<file path="src/rtl/posit_unit_rr_arbiter.sv">
// Round-robin arbiter granting one shared posit unit to one of N_REQ PE lanes.
// Grants are registered, held until done/drop/watchdog, and always followed by one idle cycle.
module posit_unit_rr_arbiter #(
    parameter int N_REQ    = 8,
    parameter int MAX_HOLD = 16
) (
    input  logic                     clk,
    input  logic                     rst,
    input  logic [N_REQ-1:0]         req,
    input  logic                     res_done,
    output logic [N_REQ-1:0]         gnt,
    output logic [$clog2(N_REQ)-1:0] gnt_idx,
    output logic                     gnt_vld,
    output logic                     timeout
);
    localparam int IW = $clog2(N_REQ);
    localparam int CW = $clog2(MAX_HOLD);

    typedef enum logic {IDLE, HOLD} state_t;

    state_t            state_reg, state_next;
    logic [N_REQ-1:0]  gnt_reg, gnt_next;
    logic [IW-1:0]     gnt_idx_reg, gnt_idx_next;
    logic [IW-1:0]     last_idx_reg, last_idx_next;
    logic [CW-1:0]     hold_cnt_reg, hold_cnt_next;
    logic              timeout_reg, timeout_next;

    // Candidate gi is the requester at distance gi+1 after the previous winner.
    logic [IW-1:0]     cand_idx [N_REQ];
    logic [N_REQ-1:0]  cand_hit;

    generate
        for (genvar gi = 0; gi < N_REQ; gi++) begin : g_cand
            logic [IW:0] sum;
            logic [IW:0] wrapped;
            assign sum          = {1'b0, last_idx_reg} + (IW+1)'(gi + 1);
            assign wrapped      = (sum >= (IW+1)'(N_REQ)) ? (sum - (IW+1)'(N_REQ)) : sum;
            assign cand_idx[gi] = wrapped[IW-1:0];
            assign cand_hit[gi] = req[cand_idx[gi]];
        end
    endgenerate

    logic          win_found;
    logic [IW-1:0] win_idx;

    // Descending scan so the nearest candidate overwrites farther ones.
    always_comb begin
        win_found = 1'b0;
        win_idx   = '0;
        for (int k = N_REQ - 1; k >= 0; k--) begin
            if (cand_hit[k]) begin
                win_found = 1'b1;
                win_idx   = cand_idx[k];
            end
        end
    end

    logic rel_done, rel_drop, rel_wd;

    always_comb begin
        state_next    = state_reg;
        gnt_next      = gnt_reg;
        gnt_idx_next  = gnt_idx_reg;
        last_idx_next = last_idx_reg;
        hold_cnt_next = hold_cnt_reg;
        timeout_next  = 1'b0;
        rel_done      = res_done;
        rel_drop      = ~req[gnt_idx_reg];
        rel_wd        = (hold_cnt_reg == CW'(MAX_HOLD - 1));
        case (state_reg)
            IDLE: begin
                if (win_found) begin
                    state_next          = HOLD;
                    gnt_next            = '0;
                    gnt_next[win_idx]   = 1'b1;
                    gnt_idx_next        = win_idx;
                    last_idx_next       = win_idx;
                    hold_cnt_next       = '0;
                end
            end
            HOLD: begin
                if (rel_done || rel_drop || rel_wd) begin
                    state_next    = IDLE;
                    gnt_next      = '0;
                    hold_cnt_next = '0;
                    // Watchdog is only reported when it is the sole release cause.
                    timeout_next  = rel_wd && !rel_done && !rel_drop;
                end else if (!rel_wd) begin
                    hold_cnt_next = hold_cnt_reg + CW'(1);
                end
            end
            default: state_next = IDLE;
        endcase
    end

    always_ff @(posedge clk or posedge rst) begin
        if (rst) begin
            state_reg    <= IDLE;
            gnt_reg      <= '0;
            gnt_idx_reg  <= '0;
            last_idx_reg <= IW'(N_REQ - 1);
            hold_cnt_reg <= '0;
            timeout_reg  <= 1'b0;
        end else begin
            state_reg    <= state_next;
            gnt_reg      <= gnt_next;
            gnt_idx_reg  <= gnt_idx_next;
            last_idx_reg <= last_idx_next;
            hold_cnt_reg <= hold_cnt_next;
            timeout_reg  <= timeout_next;
        end
    end

    assign gnt     = gnt_reg;
    assign gnt_idx = gnt_idx_reg;
    assign gnt_vld = |gnt_reg;
    assign timeout = timeout_reg;

endmodule
</file>
<file path="config.mk">
export PLATFORM = asap7
export DESIGN_NAME = posit_unit_rr_arbiter
export DESIGN_NICKNAME = d
export VERILOG_FILES = /design/src/rtl/posit_unit_rr_arbiter.sv
export SDC_FILE = /design/constraint.sdc
export NUM_CORES = 1
export LEC_CHECK = 0
export ABC_AREA = 1
export BUFFER_PORTS_ARGS = -buffer_cell BUFx4_ASAP7_75t_R
export CELL_PAD_IN_SITES_DETAIL_PLACEMENT = 1
export CELL_PAD_IN_SITES_GLOBAL_PLACEMENT = 2
export CORE_ASPECT_RATIO = 0.5
export CORE_UTILIZATION = 34
export CORNER = BC
export CTS_BUF_LIST = BUFx16f_ASAP7_75t_R
export CTS_CLUSTER_SIZE = 30
export DETAILED_ROUTE_END_ITERATION = 12
export PLACE_DENSITY_LB_ADDON = 0.1
export SLEW_MARGIN = 20
export SYNTH_ARGS = -nofsm -noshare
export SYNTH_HDL_FRONTEND = slang
export SYNTH_SLANG_ARGS = --single-unit
</file>
<file path="constraint.sdc">
# times in ps, capacitances in fF
create_clock -name clk -period 256 [get_ports clk]
set_input_delay 38.4 -clock clk [delete_from_list [all_inputs] [get_ports clk]]
set_output_delay 38.4 -clock clk [all_outputs]
set_load 5 [all_outputs]
</file>
<file path="asap7_excerpts/config.mk">
# Some lines of asap7/config.mk
# A value set with ?= is a default, which the design's own settings replace.
export DONT_USE_CELLS          = *x1p*_ASAP7* *xp*_ASAP7*
export DONT_USE_CELLS          += SDF* ICG*
export MIN_ROUTING_LAYER       ?= M2
export MIN_CLK_ROUTING_LAYER   ?= M4
export MAX_ROUTING_LAYER       ?= M7
</file>
<file path="asap7_excerpts/tech.lef">
# Some lines of asap7/lef/asap7_tech_1x_201209.lef
LAYER M2
  TYPE ROUTING ;
  DIRECTION HORIZONTAL ;
  WIDTH 0.018 ;
  PITCH 0.045 0.036 ;
END M2
LAYER M3
  TYPE ROUTING ;
  DIRECTION VERTICAL ;
  PITCH 0.036 ;
  WIDTH 0.018 ;
END M3
LAYER M4
  TYPE ROUTING ;
  DIRECTION HORIZONTAL ;
  PITCH 0.048 ;
  WIDTH 0.024 ;
END M4
LAYER M5
  TYPE ROUTING ;
  DIRECTION VERTICAL ;
  PITCH 0.048 ;
  WIDTH 0.024 ;
END M5
LAYER M6
  TYPE ROUTING ;
  DIRECTION HORIZONTAL ;
  PITCH 0.064 ;
  WIDTH 0.032 ;
END M6
LAYER M7
  TYPE ROUTING ;
  DIRECTION VERTICAL ;
  PITCH 0.064 ;
  WIDTH 0.032 ;
  TYPE ROUTING ;
  DIRECTION VERTICAL ;
END M7
# Some lines of asap7/lef/asap7sc7p5t_28_R_1x_220121a.lef
SITE asap7sc7p5t
  CLASS CORE ;
  SIZE 0.054 BY 0.270 ;
END asap7sc7p5t
</file>
<file path="asap7_excerpts/setRC.tcl">
# Some lines of asap7/setRC.tcl
# Resistance in kohm and capacitance in fF, per um of wire. Final timing uses extracted values instead.
set_layer_rc -layer M2 -resistance 4.62311E-02 -capacitance 1.84542E-01
set_layer_rc -layer M3 -resistance 3.63251E-02 -capacitance 1.53955E-01
set_layer_rc -layer M4 -resistance 2.03083E-02 -capacitance 1.89434E-01
set_layer_rc -layer M5 -resistance 1.93005E-02 -capacitance 1.71593E-01
set_layer_rc -layer M6 -resistance 1.18619E-02 -capacitance 1.76146E-01
set_layer_rc -layer M7 -resistance 1.25311E-02 -capacitance 1.47030E-01
set_wire_rc -signal -resistance 3.23151E-02 -capacitance 1.73323E-01
set_wire_rc -clock -resistance 5.13971E-02 -capacitance 1.44549E-01
</file>
<file path="asap7_excerpts/cells.lib">
/* An excerpt, not the whole library; the values are those that the flow read. Cells: for some kinds
   of gate, the type with the most instances after synthesis. Some cells of the worst setup path
   after layout are included. Delay tables are given for some arcs of that path. Units and nominal
   conditions, the same in each file, are given once. Other cells, attributes and tables are
   omitted. */
/* asap7/lib/NLDM/asap7sc7p5t_AO_RVT_FF_nldm_211120.lib.gz */
library (asap7sc7p5t_AO_RVT_FF_nldm_211120) {
  delay_model : table_lookup;
  capacitive_load_unit (1,ff);
  leakage_power_unit : "1pW";
  time_unit : "1ps";
  voltage_unit : "1V";
  nom_temperature : 0;
  nom_voltage : 0.77;
  operating_conditions (PVT_0P77V_0C) {
    process : 1;
    temperature : 0;
    voltage : 0.77;
  }
  cell (AOI21x1_ASAP7_75t_R) {
    area : 0.11664;
    leakage_power () {
      value : 80.7926;
    }
    pin (Y) {
      direction : output;
      function : "(!A1 * !B) + (!A2 * !B)";
    }
    pin (A1) {
      direction : input;
      capacitance : 1.23979;
    }
    pin (A2) {
      direction : input;
      capacitance : 1.08977;
    }
    pin (B) {
      direction : input;
      capacitance : 1.24162;
    }
  }
}
/* asap7/lib/NLDM/asap7sc7p5t_INVBUF_RVT_FF_nldm_220122.lib.gz */
library (asap7sc7p5t_INVBUF_RVT_FF_nldm_211120) {
  cell (INVx1_ASAP7_75t_R) {
    area : 0.04374;
    leakage_power () {
      value : 32.6162;
    }
    pin (Y) {
      direction : output;
      function : "!A";
    }
    pin (A) {
      direction : input;
      capacitance : 0.683716;
    }
  }
}
/* asap7/lib/NLDM/asap7sc7p5t_OA_RVT_FF_nldm_211120.lib.gz */
library (asap7sc7p5t_OA_RVT_FF_nldm_211120) {
  lu_table_template (delay_template_7x7_x1) {
    variable_1 : input_net_transition;
    variable_2 : total_output_net_capacitance;
  }
  cell (OAI21x1_ASAP7_75t_R) {
    area : 0.11664;
    leakage_power () {
      value : 91.5746;
    }
    pin (Y) {
      direction : output;
      function : "(!A1 * !A2) + (!B)";
      timing () {
        related_pin : "A2";
        timing_sense : negative_unate;
        timing_type : combinational;
        cell_rise (delay_template_7x7_x1) {
          index_1 ("5, 10, 20, 40, 80, 160, 320");
          index_2 ("0.72, 1.44, 2.88, 5.76, 11.52, 23.04, 46.08");
          values ( \
            "7.62249, 9.5004, 13.1941, 20.5259, 35.1274, 64.3086, 122.646", \
            "8.79694, 10.7015, 14.4116, 21.754, 36.3768, 65.5727, 123.861", \
            "10.6223, 12.7978, 16.8088, 24.1873, 38.8103, 68.0325, 126.366", \
            "13.2696, 15.9262, 20.5735, 28.794, 43.4584, 72.717, 131.206", \
            "17.2274, 20.5181, 26.2519, 36.0986, 52.9224, 82.4706, 140.835", \
            "23.354, 27.4966, 34.5892, 46.7621, 66.4664, 100.974, 160.968", \
            "32.9131, 38.2257, 47.4283, 62.7154, 87.3468, 128.026, 197.173" \
          );
        }
      }
    }
    pin (A1) {
      direction : input;
      capacitance : 1.23921;
    }
    pin (A2) {
      direction : input;
      capacitance : 1.07892;
    }
    pin (B) {
      direction : input;
      capacitance : 1.37889;
    }
  }
}
/* asap7/lib/NLDM/asap7sc7p5t_SIMPLE_RVT_FF_nldm_211120.lib.gz */
library (asap7sc7p5t_SIMPLE_RVT_FF_nldm_250407) {
  lu_table_template (delay_template_7x7) {
    variable_1 : input_net_transition;
    variable_2 : total_output_net_capacitance;
  }
  cell (NAND2x1_ASAP7_75t_R) {
    area : 0.08748;
    cell_leakage_power : 73.0228;
    leakage_power () {
      value : 73.0228;
    }
    pin (Y) {
      direction : output;
      function : "(!A) + (!B)";
    }
    pin (A) {
      direction : input;
      capacitance : 1.07898;
    }
    pin (B) {
      direction : input;
      capacitance : 1.08055;
    }
  }
  cell (NOR2x1_ASAP7_75t_R) {
    area : 0.08748;
    cell_leakage_power : 45.8729;
    leakage_power () {
      value : 45.8729;
    }
    pin (Y) {
      direction : output;
      function : "(!A * !B)";
      timing () {
        related_pin : "A";
        timing_sense : negative_unate;
        timing_type : combinational;
        cell_fall (delay_template_7x7) {
          index_1 ("5, 10, 20, 40, 80, 160, 320");
          index_2 ("0.72, 1.44, 2.88, 5.76, 11.52, 23.04, 46.08");
          values ( \
            "6.96654, 8.75091, 12.1944, 18.948, 32.341, 59.0431, 112.399", \
            "8.47459, 10.2766, 13.7406, 20.5226, 33.9263, 60.629, 113.963", \
            "10.7685, 13.0528, 16.8839, 23.7075, 37.1277, 63.8568, 117.242", \
            "13.8616, 16.8677, 21.8466, 29.9675, 43.6113, 70.3589, 123.718", \
            "18.0619, 21.9238, 28.4973, 39.1519, 55.9191, 83.3349, 136.721", \
            "23.8376, 28.8276, 37.3514, 51.4132, 73.4674, 107.691, 162.808", \
            "31.9482, 38.4618, 49.5851, 67.7862, 96.8577, 141.957, 211.3" \
          );
        }
      }
    }
    pin (A) {
      direction : input;
      capacitance : 1.08944;
    }
    pin (B) {
      direction : input;
      capacitance : 1.10419;
    }
  }
}
</file>
Use of the excerpt's cells after synthesis --
Cells by type:
- OAI21x1 | count 50, area 5.832 µm²
- INVx1 | count 47, area 2.056 µm²
- NAND2x1 | count 46, area 4.024 µm²
- NOR2x1 | count 28, area 2.449 µm²
- AOI21x1 | count 21, area 2.449 µm²
- types not in the excerpt (27) | count 95, area 15.921 µm²
- total | count 287, area 32.732 µm²

Worst setup path after layout, arc by arc --
Loads are pin plus wire capacitance. Wire resistance can move a delay away from a plain table lookup.
Start of the path: path kind register to register, clock arrival at the launching flip-flop 28.9 ps
Arcs:
- DFFASRHQNx1 | pins CLK to QN, edge in and out rise to fall, wire delay to the input 0.0 ps, input transition 8.8 ps, output load 1.60 fF, arc delay 42.2 ps, output arrival 71.2 ps
- BUFx6f | pins A to Y, edge in and out fall to fall, wire delay to the input 0.2 ps, input transition 20.1 ps, output load 9.72 fF, arc delay 19.3 ps, output arrival 90.7 ps
- XOR2x2 | pins A to Y, edge in and out fall to rise, wire delay to the input 1.6 ps, input transition 13.8 ps, output load 10.81 fF, arc delay 39.7 ps, output arrival 131.9 ps
- BUFx6f | pins A to Y, edge in and out rise to rise, wire delay to the input 0.5 ps, input transition 38.1 ps, output load 2.85 fF, arc delay 18.4 ps, output arrival 150.8 ps
- OAI21x1 | pins B to Y, edge in and out rise to fall, wire delay to the input 0.3 ps, input transition 7.3 ps, output load 1.43 fF, arc delay 8.5 ps, output arrival 159.6 ps
- AOI21x1 | pins A1 to Y, edge in and out fall to rise, wire delay to the input 0.1 ps, input transition 11.0 ps, output load 3.66 fF, arc delay 16.0 ps, output arrival 175.8 ps
- BUFx3 | pins A to Y, edge in and out rise to rise, wire delay to the input 0.3 ps, input transition 26.7 ps, output load 1.37 fF, arc delay 16.9 ps, output arrival 193.0 ps
- OAI21x1 | pins A1 to Y, edge in and out rise to fall, wire delay to the input 0.1 ps, input transition 6.8 ps, output load 1.99 fF, arc delay 8.7 ps, output arrival 201.8 ps
- INVx1 | pins A to Y, edge in and out fall to rise, wire delay to the input 0.2 ps, input transition 14.6 ps, output load 1.32 fF, arc delay 9.6 ps, output arrival 211.5 ps
- OAI21x1 | pins A1 to Y, edge in and out rise to fall, wire delay to the input 0.1 ps, input transition 11.9 ps, output load 1.22 fF, arc delay 7.9 ps, output arrival 219.5 ps
- AOI21x1 | pins A2 to Y, edge in and out fall to rise, wire delay to the input 0.1 ps, input transition 12.6 ps, output load 1.24 fF, arc delay 10.6 ps, output arrival 230.3 ps
- OAI21x1 | pins A2 to Y, edge in and out rise to fall, wire delay to the input 0.1 ps, input transition 13.5 ps, output load 1.43 fF, arc delay 9.1 ps, output arrival 239.4 ps
- AOI21x1 | pins A1 to Y, edge in and out fall to rise, wire delay to the input 0.1 ps, input transition 11.6 ps, output load 3.77 fF, arc delay 16.4 ps, output arrival 256.0 ps
- NOR2x1 | pins A to Y, edge in and out rise to fall, wire delay to the input 0.2 ps, input transition 27.9 ps, output load 2.68 fF, arc delay 18.1 ps, output arrival 274.3 ps
- OAI21x1 | pins A2 to Y, edge in and out fall to rise, wire delay to the input 0.3 ps, input transition 21.7 ps, output load 0.95 fF, arc delay 11.5 ps, output arrival 286.1 ps
At the end point: data arrival time 286.2 ps, required time 271.2 ps, slack -15.0 ps

==> summary.md <==
| Metric | Value |
|---|---|
| Tcrit/Tclk final | 106% |
| Crit-path slowest cell | DFFASRHQNx1 |
| Per-cell routed wire length | roughly 1.7 um |
| Placed cell count | 447 |
| Critical path class | flop to flop |
| CP endpoint kind | flop |
| Number of buffers created by CTS | 3 |
| Hold_buf cts | 0 |
| Worst path bufs/invs | 4 |
| Max-slew headroom | between 50% and 60% |
| CTS clk-pin slew, worst paths | roughly 8.8 ps |
| Die Span Y | 8.94 um |
| Worst Path Required | roughly 270 ps |
| Cell depth of the worst setup path | 14 |
| First-pass GRT wire length | roughly 1300 um |
| Pre-CTS setup slack | -15.5 ps |
| CTS Buffer Depth | 2 |
| Antenna-violating nets left | 0 |
| Outcome | complete, but fails checks |
| Skew final | a little over 2 ps |
| Num ports | 24 |
| Largest net degree at the start of global routing | 21 |
| Post-Layout Cell Count | 459 |
| Number of distinct library cells after synthesis | 32 |
| Post-route DRC violation count | 0 |
| Minimum clock period | 271 ps |
| Die ar. | 142 sq um |
| Slew @ Worst Pin | between 100 and 150 ps |
| Largest delay share family, worst path | compound AO/OA/AOI/OAI gates |
| Max reg flops | 8 |
| Clock root buffer | BUFx16f |
| Highest metal used | M5 |
| Placed cell areas | 43.5 sq um |
| Seq/Total Area, Yosys | 23.2% |
| Ant diodes | 0 |
| Worst setup margin | -15.0 ps |
| Clock Latency Late Sink | 29 ps |
| Fill cells | 687 |
| DRT Wirelength | slightly below 800 um |
| H-tree levels | 1 |
| Reg2reg start | last_idx_reg[0] |
| CP Cell Sequence | BUFx6f, XOR2x2, BUFx6f, OAI21x1, AOI21x1, BUFx3, OAI21x1, INVx1, OAI21x1, AOI21x1, OAI21x1, AOI21x1, NOR2x1, OAI21x1 |
| Crit path top cell by count | OAI21x1 |
| # port buffers | 23 |
| Average cell area after synthesis | 0.114 sq um |
| M4 WL | between 30 and 40 um |
| Leading cell type in the layout, fill and taps excluded | BUFx3 |
| Final setup viols | 19 |
| MaxCap Viol Count | 0 |
| Share of cells above drive strength 1 | 41.1% |
| Syn. warnings | 1 |
| # rows | 25 |
| Post-Syn Area | between 30 and 40 sq um |
| DR WL M3 | 371 um |
| CP peak stage delay | 42 ps |
| Nets | 421 |
| First drt pass iteration count | 2 |
| Via count | approximately 2700 |
| Initial Utilization | 35.1% |
| Gpl congestion | 0.558 |
| Core ar. | a little over 90 sq um |
| Final Hold Viols | 0 |
| Area leader, netlist | DFFASRHQNx1 |
| DRT iter0 DRCs | 11 |
| Tot GR Track Use | slightly above 7% |
| CP arrival | 286 ps |
| Setup TNS Final | -202 ps |
| Syn Inst Count | 287 |
| P&R area growth vs syn | 42.0% |
| Vias in the first global route | 2701 |
| Final std cell area, no fill | 46.5 sq um |
| Failing checks | setup timing |
| Unrepaired setup endpoints after global routing | true |
| Synth area leaders | DFFASRHQNx1, OAI21x1, NAND2x1 |
| Register-to-register setup slack | -15 ps |
| Slew Limit Fails | 0 |
| Vias/cell | roughly 6.0 |
| Yosys reg bits | 20 |
| Gr ovfl total | 0 |
| TritonCTS clock tree | built |
| CP max FO | 7 |
| R2R depth | 14 |
| Synth top area share | 23.2% |
| Type of origin of the critical path | flop |
| Worst min path class | primary input to async pin |
| Fmax achieved | around 3.7 GHz |
| DRT M2 WL | 347 um |
| Reg-to-Reg End | last_idx_reg[1] |
| HPWL after detailed placement | 673 um |
| Die width | 15.9 um |
| TritonCTS Sinks | 20 |
| Most frequent cells in the layout | BUFx3, OAI21x1, NAND2x1 |
-- logic make-up after synthesis --
family / Yosys count / share of synthesized area (%)
simple gates: 99 / 28.3
xor+xnor: 5 / 2.49
compound gates: 98 / 33.8
buf+inv: 64 / 12.1
flops: 20 / 23.2
other cells: 1 / 0.134
-- Yosys cell counts --
cell type and count:
NAND2x1 46, AO32x1 1, INVx2 3, AOI21x1 21
OA211x2 1, OR2x2 1, OR5x1 1, AND2x2 10
INVx1 47, OA21x2 5, AO21x1 15, AO22x1 2
NAND3x1 2, BUFx2 2, OR4x1 1, XOR2x2 4
INVx6 1, NOR2x2 4, NOR2x1 28, AND3x1 3
OAI21x1 50, DFFASRHQNx1 20, BUFx12f 1, BUFx6f 6
INVx3 3, XNOR2x1 1, AO22x2 1, NAND2x2 3
AOI211x1 1, TIEHIx1 1, BUFx4f 1, AO221x1 1
-- layout make-up --
type,instances,area (sq um),area share (%)
inverter,54,2.65,5.71
multi-input combinational,202,22.0,47.2
sequential,20,7.58,16.3
tie,20,0.875,1.88
clock inverter,1,0.0729,0.157
tap,50,1.46,3.14
clock buffer,3,0.962,2.07
timing repair buffer,109,10.9,23.5
-- worst max-delay path by stage --
| stage | to | from | slack, ps |
|---|---|---|---|
| after floorplan | hold_cnt_reg[0] | last_idx_reg[0] | -5 |
| after global placement | last_idx_reg[0] | last_idx_reg[0] | -15 |
| after detailed placement | last_idx_reg[1] | last_idx_reg[0] | -15 |
| after CTS | gnt[7] | last_idx_reg[0] | -13 |
| after global routing | last_idx_reg[1] | last_idx_reg[0] | -25 |
| final | last_idx_reg[1] | last_idx_reg[0] | -15 |
-- layer usage --
layer	up-vias	global-route usage [%]
M1	1134	-
M2	1529	18.1
M3	69	14.1
M4	17	1.07
M5	0	1.77
M6	0	0
M7	-	0
-- stage by stage --
step / hold WS (ps) / utilization, %
6_report: 44.7 / 49.8
5_1_grt: 48.5 / 49.8
4_1_cts: 47.0 / 49.5
3_5_place_dp: 47.2 / 46.6
3_3_place_gp: 46.2 / 46.6
2_1_floorplan: 48.7 / -
-- worst reg2reg max path, stage by stage, from the launching register on --
cell         delay [ps]
DFFASRHQNx1          42
BUFx6f               20
XOR2x2               41
BUFx6f               19
OAI21x1               9
AOI21x1              16
BUFx3                17
OAI21x1               9
INVx1                10
OAI21x1               8
AOI21x1              11
OAI21x1               9
AOI21x1              17
NOR2x1               18
OAI21x1              12
-- repair_timing --
item / 4_1_cts / 5_1_grt
setup endpoints to repair: 19 / 19
gates cloned: 0 / 0
gates resized for setup: 21 / 7
setup buffers: 7 / 1
pin swaps: 32 / 8
Power is left out: the tool's default activity adds up to more than one toggle a clock period on the data nets, which glitch-free logic cannot reach.
